--- config.mk ---
export PLATFORM = ihp-sg13g2
export DESIGN_NAME = bram_arbiter
export DESIGN_NICKNAME = d
export VERILOG_FILES = /design/src/rtl/bram_arbiter.sv
export SDC_FILE = /design/constraint.sdc
export NUM_CORES = 1
export LEC_CHECK = 0
export BUFFER_PORTS_ARGS = -buffer_cell sg13g2_buf_2
export CORE_MARGIN = 24
export CORE_UTILIZATION = 40
export CTS_CLUSTER_SIZE = 5
export DETAILED_ROUTE_END_ITERATION = 10
export PLACE_DENSITY = 0.83
export SLEW_MARGIN = 20
export SYNTH_ARGS = -nofsm -noshare
export SYNTH_HDL_FRONTEND = slang
export SYNTH_SLANG_ARGS = --single-unit
export TNS_END_PERCENT = 30
--- constraint.sdc ---
create_clock -name clk -period 1.7 [get_ports clk]
set_input_delay 0.34 -clock clk [delete_from_list [all_inputs] [get_ports clk]]
set_output_delay 0.34 -clock clk [all_outputs]
set_load 0.05 [all_outputs]
--- src/rtl/bram_arbiter.sv ---
// Round-robin arbiter sharing one single-port BRAM bus between NUM_REQ
// requesters. Grant and bus drive are combinational; read data is routed
// back one cycle after the grant to the requester that issued the read.
// Optional feature macro: BRAM_ARBITER_LOCK_EN adds req_lock, letting the
// granted requester keep the bus for atomic read-modify-write sequences.
module bram_arbiter #(
  parameter int NUM_REQ    = 4,
  parameter int ADDR_WIDTH = 10,
  parameter int DATA_WIDTH = 32
) (
  input  logic                             clk,
  input  logic                             rst_n,
  input  logic [NUM_REQ-1:0]               req,
  input  logic [NUM_REQ-1:0]               req_we,
  input  logic [NUM_REQ*ADDR_WIDTH-1:0]    req_addr,
  input  logic [NUM_REQ*DATA_WIDTH-1:0]    req_wdata,
`ifdef BRAM_ARBITER_LOCK_EN
  input  logic [NUM_REQ-1:0]               req_lock,
`endif
  output logic [NUM_REQ-1:0]               gnt,
  output logic [NUM_REQ-1:0]               rvalid,
  output logic [DATA_WIDTH-1:0]            rdata,
  output logic [ADDR_WIDTH-1:0]            mem_address,
  output logic [DATA_WIDTH-1:0]            mem_write_data,
  output logic                             mem_write_enable,
  input  logic [DATA_WIDTH-1:0]            mem_read_data
);

  localparam int PTR_W = (NUM_REQ > 1) ? $clog2(NUM_REQ) : 1;

  logic [PTR_W-1:0]   rr_ptr;
  logic [PTR_W-1:0]   scan_idx;
  logic [PTR_W-1:0]   gnt_idx;
  logic [PTR_W-1:0]   next_ptr;
  logic               gnt_hit;
  logic               rd_grant;
  logic               rd_pending;
  logic [NUM_REQ-1:0] rd_tag;

`ifdef BRAM_ARBITER_LOCK_EN
  logic               lock_active;
  logic [PTR_W-1:0]   lock_idx;
`endif

  // Pick the winner: a held lock first, otherwise the first requester at or after rr_ptr
  always_comb begin
    gnt_hit  = 1'b0;
    gnt_idx  = '0;
    scan_idx = '0;
    if (rst_n) begin
`ifdef BRAM_ARBITER_LOCK_EN
      if (lock_active && req[lock_idx] && req_lock[lock_idx]) begin
        gnt_hit = 1'b1;
        gnt_idx = lock_idx;
      end
`endif
      for (int k = 0; k < NUM_REQ; k++) begin
        scan_idx = PTR_W'((int'(rr_ptr) + k) % NUM_REQ);
        if (!gnt_hit && req[scan_idx]) begin
          gnt_hit = 1'b1;
          gnt_idx = scan_idx;
        end
      end
    end
  end

  assign next_ptr = (int'(gnt_idx) == NUM_REQ - 1) ? '0 : gnt_idx + 1'b1;
  assign rd_grant = gnt_hit && !req_we[gnt_idx];

  // Drive the one-hot grant and the winner's access onto the BRAM bus; idle bus is all zero
  always_comb begin
    gnt              = '0;
    mem_address      = '0;
    mem_write_data   = '0;
    mem_write_enable = 1'b0;
    if (gnt_hit) begin
      gnt[gnt_idx]     = 1'b1;
      mem_address      = req_addr[int'(gnt_idx)*ADDR_WIDTH +: ADDR_WIDTH];
      mem_write_data   = req_wdata[int'(gnt_idx)*DATA_WIDTH +: DATA_WIDTH];
      mem_write_enable = req_we[gnt_idx];
    end
  end

  // Advance the round-robin pointer past each winner and tag the read in flight
  always_ff @(posedge clk or negedge rst_n) begin
    if (!rst_n) begin
      rr_ptr     <= '0;
      rd_pending <= 1'b0;
      rd_tag     <= '0;
    end else begin
      if (gnt_hit) begin
        rr_ptr <= next_ptr;
      end
      rd_pending <= rd_grant;
      rd_tag     <= rd_grant ? gnt : '0;
    end
  end

`ifdef BRAM_ARBITER_LOCK_EN
  // Remember a locking winner; the lock lapses as soon as it is not re-granted through it
  always_ff @(posedge clk or negedge rst_n) begin
    if (!rst_n) begin
      lock_active <= 1'b0;
      lock_idx    <= '0;
    end else begin
      lock_active <= gnt_hit && req_lock[gnt_idx];
      lock_idx    <= gnt_idx;
    end
  end
`endif

  // ---- read return stage: BRAM data lands one cycle after the read grant ----
  assign rvalid = rd_pending ? rd_tag : '0;
  assign rdata  = rd_pending ? mem_read_data : '0;

endmodule
# Word-level counts from Yosys, hierarchy flattened
# Index checks and enable logic that the tools add are counted.
[op_classes]
eq_ne = 1
n_mux = 33
reduce_logical = 9
multipliers = 1
shift = 2
n_addsub = 4
magnitude_cmp = 6
[op_table]
columns = ["cell", "n"]
rows = [
  ["128-bit by 8-bit variable part select with 32-bit output", 1],
  ["32-bit 2-to-1 mux", 2],
  ["40-bit by 7-bit variable part select with 10-bit output", 1],
  ["2-bit by 3-bit < comparator with 1-bit output, second input constant", 5],
  ["1-bit 2-to-1 mux", 15],
  ["2-bit 2-to-1 mux", 6],
  ["4-bit 2-to-1 mux", 3],
  ["1-bit binary-select mux with 2-bit select", 5],
  ["10-bit 2-to-1 mux", 1],
  ["1-bit logical AND", 5],
  ["2-bit by 3-bit multiplier with 5-bit output, second input constant", 1],
  ["2-bit by 1-bit adder with 2-bit output, second input constant", 2],
  ["2-bit adder, second input constant", 2],
  ["1-bit zero test", 4],
  ["1-bit demux with 2-bit select", 1],
  ["2-bit by 1-bit equality test with 1-bit output, second input constant", 1],
  ["2-bit by 1-bit greater-or-equal comparator with 1-bit output, second input constant", 1],
]
[word_totals]
out_inout_bits = 83
register_bits = 7
in_bits = 210

# Depth between registers and ports, before layout
# Gate-level depths: netlist of the first run.
[depth]
word_depth = 22
ltp_mapped = 9

# Worst setup path before layout of the first run
# Ideal clock, no wire load.
[synth_timing]
path_kind = "input port to output port"
from = "in req[0]"
to = "out mem_write_enable"
t_required_ns = 1.360
arrival_time_ns = 1.340
stages = 7
path_buffers = 2
setup_slack_ns = 0.020
cell_sequence = "nor2b_1 > a221oi_1 > buf_4 > a21oi_1 > buf_4 > nand3_1 > nand4_1"
[synth_between]
elab_chain_cells = 19
[synth_lines]
columns = ["item", "line", "text"]
rows = [
  ["from (decl)", "13", "input logic [NUM_REQ-1:0] req,"],
  ["1-bit binary-select mux with 2-bit select", "59", "if (!gnt_hit && req[scan_idx]) begin"],
  ["1-bit 2-to-1 mux (implied by the code)", "59", ""],
  ["1-bit 2-to-1 mux", "59", ""],
  ["1-bit 2-to-1 mux", "50", "if (rst_n) begin"],
  ["1-bit zero test", "59", ""],
  ["1-bit logical AND", "59", ""],
  ["1-bit 2-to-1 mux", "59", ""],
  ["1-bit 2-to-1 mux", "50", ""],
  ["[3 not listed]", "-", ""],
  ["1-bit 2-to-1 mux", "50", ""],
  ["1-bit zero test", "59", ""],
  ["1-bit logical AND", "59", ""],
  ["2-bit 2-to-1 mux", "59", ""],
  ["2-bit 2-to-1 mux", "50", ""],
  ["1-bit binary-select mux with 2-bit select", "80", "mem_write_enable = req_we[gnt_idx];"],
  ["1-bit 2-to-1 mux (implied by the code)", "80", ""],
  ["1-bit 2-to-1 mux (*)", "76", "if (gnt_hit) begin"],
  ["to (decl)", "25", "output logic mem_write_enable,"],
]
# Every way passes the cells marked *; elsewhere a longest branch is shown, timed or not. The select of a mux whose other input is x is not followed.

# Worst setup path after layout of the first run
[layout_timing]
from = "in req[0]"
to = "out mem_write_data[25]"
[layout_between]
elab_chain_cells = 18
[layout_lines]
columns = ["item", "line", "text"]
rows = [
  ["1-bit binary-select mux with 2-bit select", "59", ""],
  ["1-bit 2-to-1 mux (implied by the code)", "59", ""],
  ["1-bit 2-to-1 mux", "59", ""],
  ["1-bit 2-to-1 mux", "50", ""],
  ["1-bit zero test", "59", ""],
  ["1-bit logical AND", "59", ""],
  ["1-bit 2-to-1 mux", "59", ""],
  ["1-bit 2-to-1 mux", "50", ""],
  ["[2 not listed]", "-", ""],
  ["1-bit 2-to-1 mux", "59", ""],
  ["1-bit 2-to-1 mux", "50", ""],
  ["1-bit zero test", "59", ""],
  ["1-bit logical AND", "59", ""],
  ["2-bit 2-to-1 mux", "59", ""],
  ["2-bit 2-to-1 mux", "50", ""],
  ["128-bit by 8-bit variable part select with 32-bit output", "79", "mem_write_data = req_wdata[int'(gnt_idx)*DATA_WIDTH +: DATA_WIDTH];"],
  ["32-bit 2-to-1 mux (*)", "76", ""],
  ["to (decl)", "24", "output logic [DATA_WIDTH-1:0] mem_write_data,"],
]
# Marks and branches as above.

==> results.cfg, run 1 <==
[clock_network]
htreeDepth = 1
cts_tree = built
cts_hold_buf = 0
cts.sink_count = 7
clk_pin_slew_worst_paths_ns = 0.03
clockBufferDepth = 2
clk_root_buffer_cell = buf_4
clock_latency_ns = 0.16
cts_buffers = 3

[global_routing]
grt_pass1_wl_mm = 34.4
antenna_found_initial = 0
grt_usage = 0.128
grt_max_degree = 9
use_metal3 = 0.194
busiest_layer = Metal2
grt_pass1_vias = 4397
grt_util_metal4 = 0.00264
grt_overflow = 0
grt_use_metal2 = 0.332

[hold_path]
hp-class = input port to register

[place]
hpwlAfterDp_mm = 20.2
io_buffers = 292
post_dp_cell_area_mm2 = 0.00765
place_congestion = 0.670
place_inst = 782

[route]
wl_per_cell_um = 31.6
avgViaCountPerCell = 5.99
num_vias = 4854
drt_first_iter_violations = 480
first_pass_iters = 5
wl_mm = 25.6
drc = 0
drtAntennaViolNets = 0

[sta]
period_needed_ns = 1.92
clock.fmax_mhz = 520
drv_fanout = 0
worst_slew_pin_slew_ns = 0.206
report.final.slew_viol_count = 0
setup_viol = 46
slew_headroom = 0.918
rsz0062_at_grt = yes
skew_ns = 0.000988
fin_crit_sh = 1.13
hold_viol_final = 0
final.setup.worst_slack_ns = -0.223

[final_layout]
fin_area_mm2 = 0.00917
drive_above_1_share = 0.489
fin_cells = 810
nNetsFinal = 1021
nFillCells = 419
n_antenna_cell = 0
synthToLayoutAreaGrowth_pct = 97.0

[power_and_ir_drop]
p_per_area_mw_per_mm2 = 436
max-vdd-ir-drop_mv = 7.41
p_leak_nw = 233
p_total_mw = 4.00

[synthesis]
synth.yosys.warnings = 1
synth.most_common_cell = nand3_1
synthSimpleGateAreaFrac = 0.501
ys_ff_latch = 7
syn_avg_cell_area_um2 = 10.6
synth_comb_area_leader = simple AND/OR/NAND/NOR gates
synth_largest_area_cell = nand3_1
synthMuxAreaShare = 0
synth_ff_type = dfrbpq_1
yosys.area_share.xor_xnor = 0.00312
ys_top_cells_by_area = nand3_1, and3_1, a21oi_1
yosysSeqAreaShare = 0.0736
synth-compound-area-share = 0.183
yosys-top-cells-count = nand3_1, a21oi_1, inv_1
yosysTopAreaCellShare = 0.247
synth_cell_types = 28
netlist_area_mm2 = 0.00466
syn_inst = 438
synth_nets = 648

[die]
dieHeight_um = 156
fp.dieW_um = 156
io_pins = 293
core-area_mm2 = 0.0110
tap_cells = 0
num_rows = 27
die-area_mm2 = 0.0243
start_util = 0.424

[setup_path]
crit_arrival_ns = 1.58
cp_data_required_time_ns = 1.36
start_kind = input port
path_class = input port to output pin
crit_path_max_fanout = 8
endpoint_kind = output pin

[status]
outcome = finished, violations left
violations = setup timing

[flow_run]
cap_violations = 0
==> logic make-up after synthesis <==
group,after synthesis
and+or+nand+nor,238
xor gates and xnor gates,1
AOI/OAI and AO/OA,93
buffers and inverters,99
DFF,7
==> final cells by class <==
cell class | instances | area, um2 | share of cell area
Clock buffer | 3 | 43.5 | 0.00475
Clock inverter | 1 | 5.44 | 0.000593
Inverter | 48 | 269 | 0.0293
Multi-Input combinational cell | 332 | 3290 | 0.359
Sequential cell | 7 | 347 | 0.0378
Timing Repair Buffer | 419 | 5220 | 0.569
==> where the power goes <==
| group | switching, mW | internal (mW) |
|---|---|---|
| clock | 0.0381 | 0.0661 |
| sequential | 0.0264 | 0.270 |
| combinational | 1.86 | 1.75 |
==> flip-flops by register name (all words and copies together), names as in the netlist <==
signal and cells:
rr_ptr 2, rd_tag 4, rd_pending 1
==> final timing paths <==
check	from	cells past startpoint	slack (ns)	end
max	req[0]	11	-0.22	mem_write_data[25]
min	req_we[2]	2	0.31	rd_tag[2]
max reg2reg	rr_ptr[1]	10	0.28	rd_pending
min reg2reg	rr_ptr[0]	2	0.35	rr_ptr[0]
max in group asynchronous	rst_n	2	1.02	rd_tag[3]
min in group asynchronous	rst_n	2	0.66	rr_ptr[0]
==> routing by layer <==
metal / vias up / wire length [um]
Metal1: 2259 / -
Metal2: 2273 / 12700
Metal4: 2 / 1750
Metal3: 320 / 11100
Metal5: - / 35
==> cell usage in the layout (no fill, tap or decap), types with 5 or more instances in the layout <==
master | Yosys | final
inv_1 | 47 | 47
buf_4 | 16 | 30
nand3_1 | 127 | 127
o21ai_1 | 43 | 43
nand2_1 | 6 | 5
buf_16 | 4 | 12
dfrbpq_1 | 7 | 5
buf_8 | 12 | 64
and3_1 | 42 | 42
buf_2 | 11 | 265
a21oi_1 | 48 | 35
buf_1 | 8 | 51
and2_1 | 41 | 39
a21oi_2 | 0 | 13
==> per-stage QoR <==
step	hold slack, ns	worst slack [ns]	setup TNS, ns	utilization
CTS	0.298	-0.127	-3.09	0.790
global placement	0.324	-0.107	-2.95	0.695
detailed placement	0.326	-0.230	-5.71	0.697
global route	0.303	-0.295	-9.91	0.836
floorplan	0.295	0.0199	0	-
finish	0.311	-0.223	-6.39	0.836
==> critical path, stage by stage <==
cell,delay (ns)
buf_16,0.06
nor2b_2,0.07
a221oi_1,0.18
buf_2,0.17
buf_1,0.11
buf_8,0.08
buf_8,0.08
a21oi_1,0.06
o21ai_1,0.14
nand3_1,0.13
buf_4,0.14
==> repair_timing <==
item                       in CTS  in global routing
setup endpoints to repair      44                 47
setup buffers                  12                 13
pin swaps                      45                 41
gates resized for setup       117                 51
Note: power is estimated with default switching activity, not from simulation.
==> run 2: changes to the inputs <==
--- a/config.mk
+++ b/config.mk
@@ -6,7 +6,7 @@
 export NUM_CORES = 1
 export LEC_CHECK = 0
 export BUFFER_PORTS_ARGS = -buffer_cell sg13g2_buf_2
-export CORE_MARGIN = 24
+export CORE_MARGIN = 20
 export CORE_UTILIZATION = 40
 export CTS_CLUSTER_SIZE = 5
 export DETAILED_ROUTE_END_ITERATION = 10
==> results.cfg, run 2 (synthesis gave the netlist of run 1 again) <==
[route]
wl_per_cell_um = 33.1
wl_metal3_mm = 10.8
top_layer_used = Metal5
drt_first_iter_violations = 643
num_vias = 5059
first_pass_iters = 4
drc = 0
wl_mm = 26.6
metal2_length_mm = 12.8
metal4_length_mm = 2.93
drtAntennaViolNets = 0
avgViaCountPerCell = 6.28

[status]
outcome = finished, violations left
violations = setup timing

[sta]
rsz0062_at_grt = yes
period_needed_ns = 1.87
clock.fmax_mhz = 534
hold_viol_final = 0
worst_slew_pin_slew_ns = 0.225
skew_ns = 0.00648
final.setup.worst_slack_ns = -0.172
report.final.slew_viol_count = 0
fin_crit_sh = 1.10
setup_viol = 46
drv_fanout = 0
slew_headroom = 0.910

[final_layout]
n_antenna_cell = 0
final_cell_mix = buf_2, nand3_1, buf_8
drive_above_1_share = 0.500
final_common_cell = buf_2
nFillCells = 410
nNetsFinal = 1017
largest_register_ffs = 4
top_regs = rd_tag (4), rr_ptr (2), rd_pending (1)
synthToLayoutAreaGrowth_pct = 97.6
final_core_util = 0.839
max_flop_register = rd_tag

[setup_path]
path_class = register to output pin
path_cells = nor2b_2, a22oi_1, buf_1, a21oi_2, buf_4, buf_1, nand3_1, nand3_1, buf_4
crit_path_max_fanout = 8
start_kind = register
r2r_cells = 8
cp_data_required_time_ns = 1.36
max_stage_delay_ns = 0.23
endpoint_kind = output pin
slowest_stage = dfrbpq_2
crit_arrival_ns = 1.53

[die]
core-area_mm2 = 0.0110
die-area_mm2 = 0.0219
tap_cells = 0
io_pins = 293
num_rows = 27
fp.dieW_um = 148
dieHeight_um = 148
start_util = 0.424

[clock_network]
clk_pin_slew_worst_paths_ns = 0.04
clockBufferDepth = 2
clock_latency_ns = 0.17
cts_tree = built
htreeDepth = 1
cts_buffers = 3
clk_root_buffer_cell = buf_4
cts.sink_count = 7

[power_and_ir_drop]
max-vdd-ir-drop_mv = 6.81
p_total_mw = 4.13
p_leak_nw = 234
p_per_area_mw_per_mm2 = 448

[global_routing]
grt_pass1_wl_mm = 33.0
grt_usage = 0.136
antenna_found_initial = 0
grt_overflow = 0
grt_max_degree = 9
grt_pass1_vias = 4352

[place]
place_congestion = 0.642
io_buffers = 292
hpwlAfterDp_mm = 19.2
dpl_worst_slack_ns = -0.330

[hold_path]
hp-class = input port to register
min_path_cells = 2

[flow_run]
cap_violations = 0
[run 2: cell types whose count changed in the layout (fill, tap and decap cells not counted), moves of 2 or more]
cell and delta:
buf_1 -10, buf_8 +5, and2_1 +2, buf_4 -6, buf_2 +7, inv_2 +2, and2_2 -2
[run 2: worst paths after layout]
check | start | to | slack, ns
min in group asynchronous | rst_n | rd_pending | 0.65
hold / removal | req_we[1] | rd_tag[1] | 0.31
setup reg to reg | rr_ptr[1] | rd_tag[2] | 0.27
hold reg to reg | rr_ptr[0] | rr_ptr[0] | 0.35
max in group asynchronous | rst_n | rd_tag[2] | 1.02
setup / recovery | rr_ptr[1] | mem_write_data[6] | -0.17
[run 2: routing by layer]
metal   track usage  up-vias
Metal5            0        -
Metal4       0.0113       10
Metal3        0.199      431
Metal2        0.354     2362
Metal1            -     2256
[run 2: worst max-delay path: cells and delay by family (launching register included)]
| family | cells | cell delay, ns |
|---|---|---|
| flip-flops | 1 | 0.23 |
| AND/OR/NAND/NOR | 3 | 0.34 |
| buffers and inverters | 4 | 0.53 |
| AO/OA/AOI/OAI | 2 | 0.26 |
[run 2: report_power, final]
group | internal, mW | switching [mW] | total, mW
logic | 1.81 | 1.90 | 3.71
clock network | 0.0664 | 0.0500 | 0.116
registers | 0.270 | 0.0305 | 0.300
[run 2: timing repair]
item                                   4_1_cts  5_1_grt
endpoints found under the hold margin        0        0
gates cloned                                 0        0
resized for setup                          118       71
hold buffers                                 0        0
setup buffers                               15        9
setup endpoints to repair                   45       47
pin swaps                                   39       63
[run 2: final cells by class]
type | count | area, um2 | area share
Sequential cell | 7 | 347 | 0.0377
Inverter | 48 | 267 | 0.0290
Multi-Input combinational cell | 332 | 3300 | 0.359
Timing Repair Buffer | 415 | 5240 | 0.569
Clock inverter | 1 | 5.44 | 0.000591
Clock buffer | 3 | 43.5 | 0.00473
[run 2: stage by stage]
step	hold slack, ns	area (um2)	setup TNS, ns	cells
after floorplan	0.295	4660	0	438
after global placement	0.316	7610	-2.26	782
after detailed placement	0.326	7620	-6.92	783
after CTS	0.301	8550	-2.77	798
after global routing	0.303	9200	-7.96	806
final	0.305	9200	-5.32	806
==> run 3: changes to the inputs <==
--- a/config.mk
+++ b/config.mk
@@ -11,6 +11,7 @@
 export CTS_CLUSTER_SIZE = 5
 export DETAILED_ROUTE_END_ITERATION = 10
 export PLACE_DENSITY = 0.83
+export RECOVER_POWER = 100
 export SLEW_MARGIN = 20
 export SYNTH_ARGS = -nofsm -noshare
 export SYNTH_HDL_FRONTEND = slang
==> results.cfg, run 3 (synthesis gave the netlist of run 1 again) <==
[status]
outcome = finished, violations left
violations = setup timing

[place]
post_dp_cell_area_mm2 = 0.00762
place_congestion = 0.642
io_buffers = 292
hpwlAfterDp_mm = 19.2

[setup_path]
endpoint_kind = output pin
cp_data_required_time_ns = 1.36
r2r_slack_ns = 0.28
crit_path_max_fanout = 8
start_kind = register
critPathCapture = mem_write_data[6]
r2r_end = rd_tag[2]
reg2reg_from = rr_ptr[1]
crit_arrival_ns = 1.52
path_class = register to output pin
r2r_cells = 8
crit_path_start = rr_ptr[1]

[sta]
period_needed_ns = 1.86
final.setup.worst_slack_ns = -0.162
whs_ns = 0.307
skew_ns = 0.00670
setup_viol = 46
worst_slew_pin_slew_ns = 0.256
drv_fanout = 0
report.final.slew_viol_count = 0
fin_crit_sh = 1.10
rsz0062_at_grt = yes
slew_headroom = 0.898
hold_viol_final = 0
clock.fmax_mhz = 537

[final_layout]
fin_area_mm2 = 0.00918
nNetsFinal = 1017
largest_register_ffs = 4
final_cell_mix = buf_2, nand3_1, buf_8
final_core_util = 0.836
nFillCells = 414
n_antenna_cell = 0
final_common_cell = buf_2
synthToLayoutAreaGrowth_pct = 97.1
multi_input_area_mm2 = 0.00330
top_regs = rd_tag (4), rr_ptr (2), rd_pending (1)
drive_above_1_share = 0.483
regArea_um2 = 347
max_flop_register = rd_tag

[power_and_ir_drop]
p_total_mw = 4.12
p_leak_nw = 234
max-vdd-ir-drop_mv = 6.22
p_per_area_mw_per_mm2 = 449

[clock_network]
cts_buffers = 3
cts.sink_count = 7
clk_pin_slew_worst_paths_ns = 0.04
clockBufferDepth = 2
htreeDepth = 1
cts_tree = built
clock_latency_ns = 0.17
cts_hold_buf = 0
clk_root_buffer_cell = buf_4

[die]
num_rows = 27
fp.dieW_um = 148
die-area_mm2 = 0.0219
start_util = 0.424
tap_cells = 0
io_pins = 293
dieHeight_um = 148
core-area_mm2 = 0.0110

[hold_path]
hp-class = input port to register

[route]
avgViaCountPerCell = 6.35
wl_mm = 26.6
drt_first_iter_violations = 629
wl_per_cell_um = 33.0
wl_metal3_mm = 10.8
drtAntennaViolNets = 0
metal2_length_mm = 12.6
drc = 0
metal4_length_mm = 3.15
first_pass_iters = 6
num_vias = 5118

[global_routing]
grt_pass1_wl_mm = 33.0
grt_usage = 0.136
grt_max_degree = 9
antenna_found_initial = 0
grt_overflow = 0
grt_pass1_vias = 4352

[flow_run]
cap_violations = 0
run 3: critical path: stages (launching register included):
cell      delay (ns)
dfrbpq_2        0.23
nor2b_2         0.12
a22oi_1         0.15
buf_1           0.13
a21oi_2         0.11
buf_4           0.15
buf_1           0.12
nand3_1         0.14
nand3_1         0.07
buf_4           0.13
run 3: final cells by class:
class / instances / share of cell area
clock buffer: 3 / 0.00474
sequential: 7 / 0.0378
timing repair buffer: 415 / 0.568
multi-input combinational: 332 / 0.360
clock inverter: 1 / 0.000593
inverter: 48 / 0.0291
run 3: timing repair:
action,4_1_cts,5_1_grt
pin swaps,39,63
endpoints found under the setup margin,45,47
resized for setup,118,71
setup buffers,15,9
gates cloned,0,0
run 3: per-layer routing:
layer / global-route usage / part of all wire
Metal4: 0.0113 / 0.12
Metal5: 0 / 0.0032
Metal2: 0.354 / 0.47
Metal3: 0.199 / 0.41
run 3: worst min-delay path by stage:
stage,startpoint,to,slack (ns),cells past startpoint
5_1_grt,req_we[1],rd_tag[1],0.30,2
3_3_place_gp,rr_ptr[0],rr_ptr[0],0.32,2
3_5_place_dp,rr_ptr[0],rr_ptr[0],0.33,2
2_1_floorplan,rr_ptr[0],rr_ptr[0],0.30,2
6_report,req_we[1],rd_tag[1],0.31,2
4_1_cts,req_we[2],rd_tag[2],0.30,2
run 3: power breakdown:
group	internal [mW]	switching, mW	total [mW]
sequential	0.270	0.0293	0.299
combinational	1.80	1.90	3.70
clock	0.0665	0.0501	0.117
total	2.14	1.98	4.12
run 3: per-stage QoR:
step | instances | setup slack [ns] | TNS [ns]
2_1_floorplan | 438 | 0.0199 | 0
3_3_place_gp | 782 | -0.0832 | -2.26
3_5_place_dp | 783 | -0.330 | -6.92
4_1_cts | 798 | -0.0863 | -2.77
5_1_grt | 806 | -0.227 | -7.97
6_report | 806 | -0.162 | -5.25
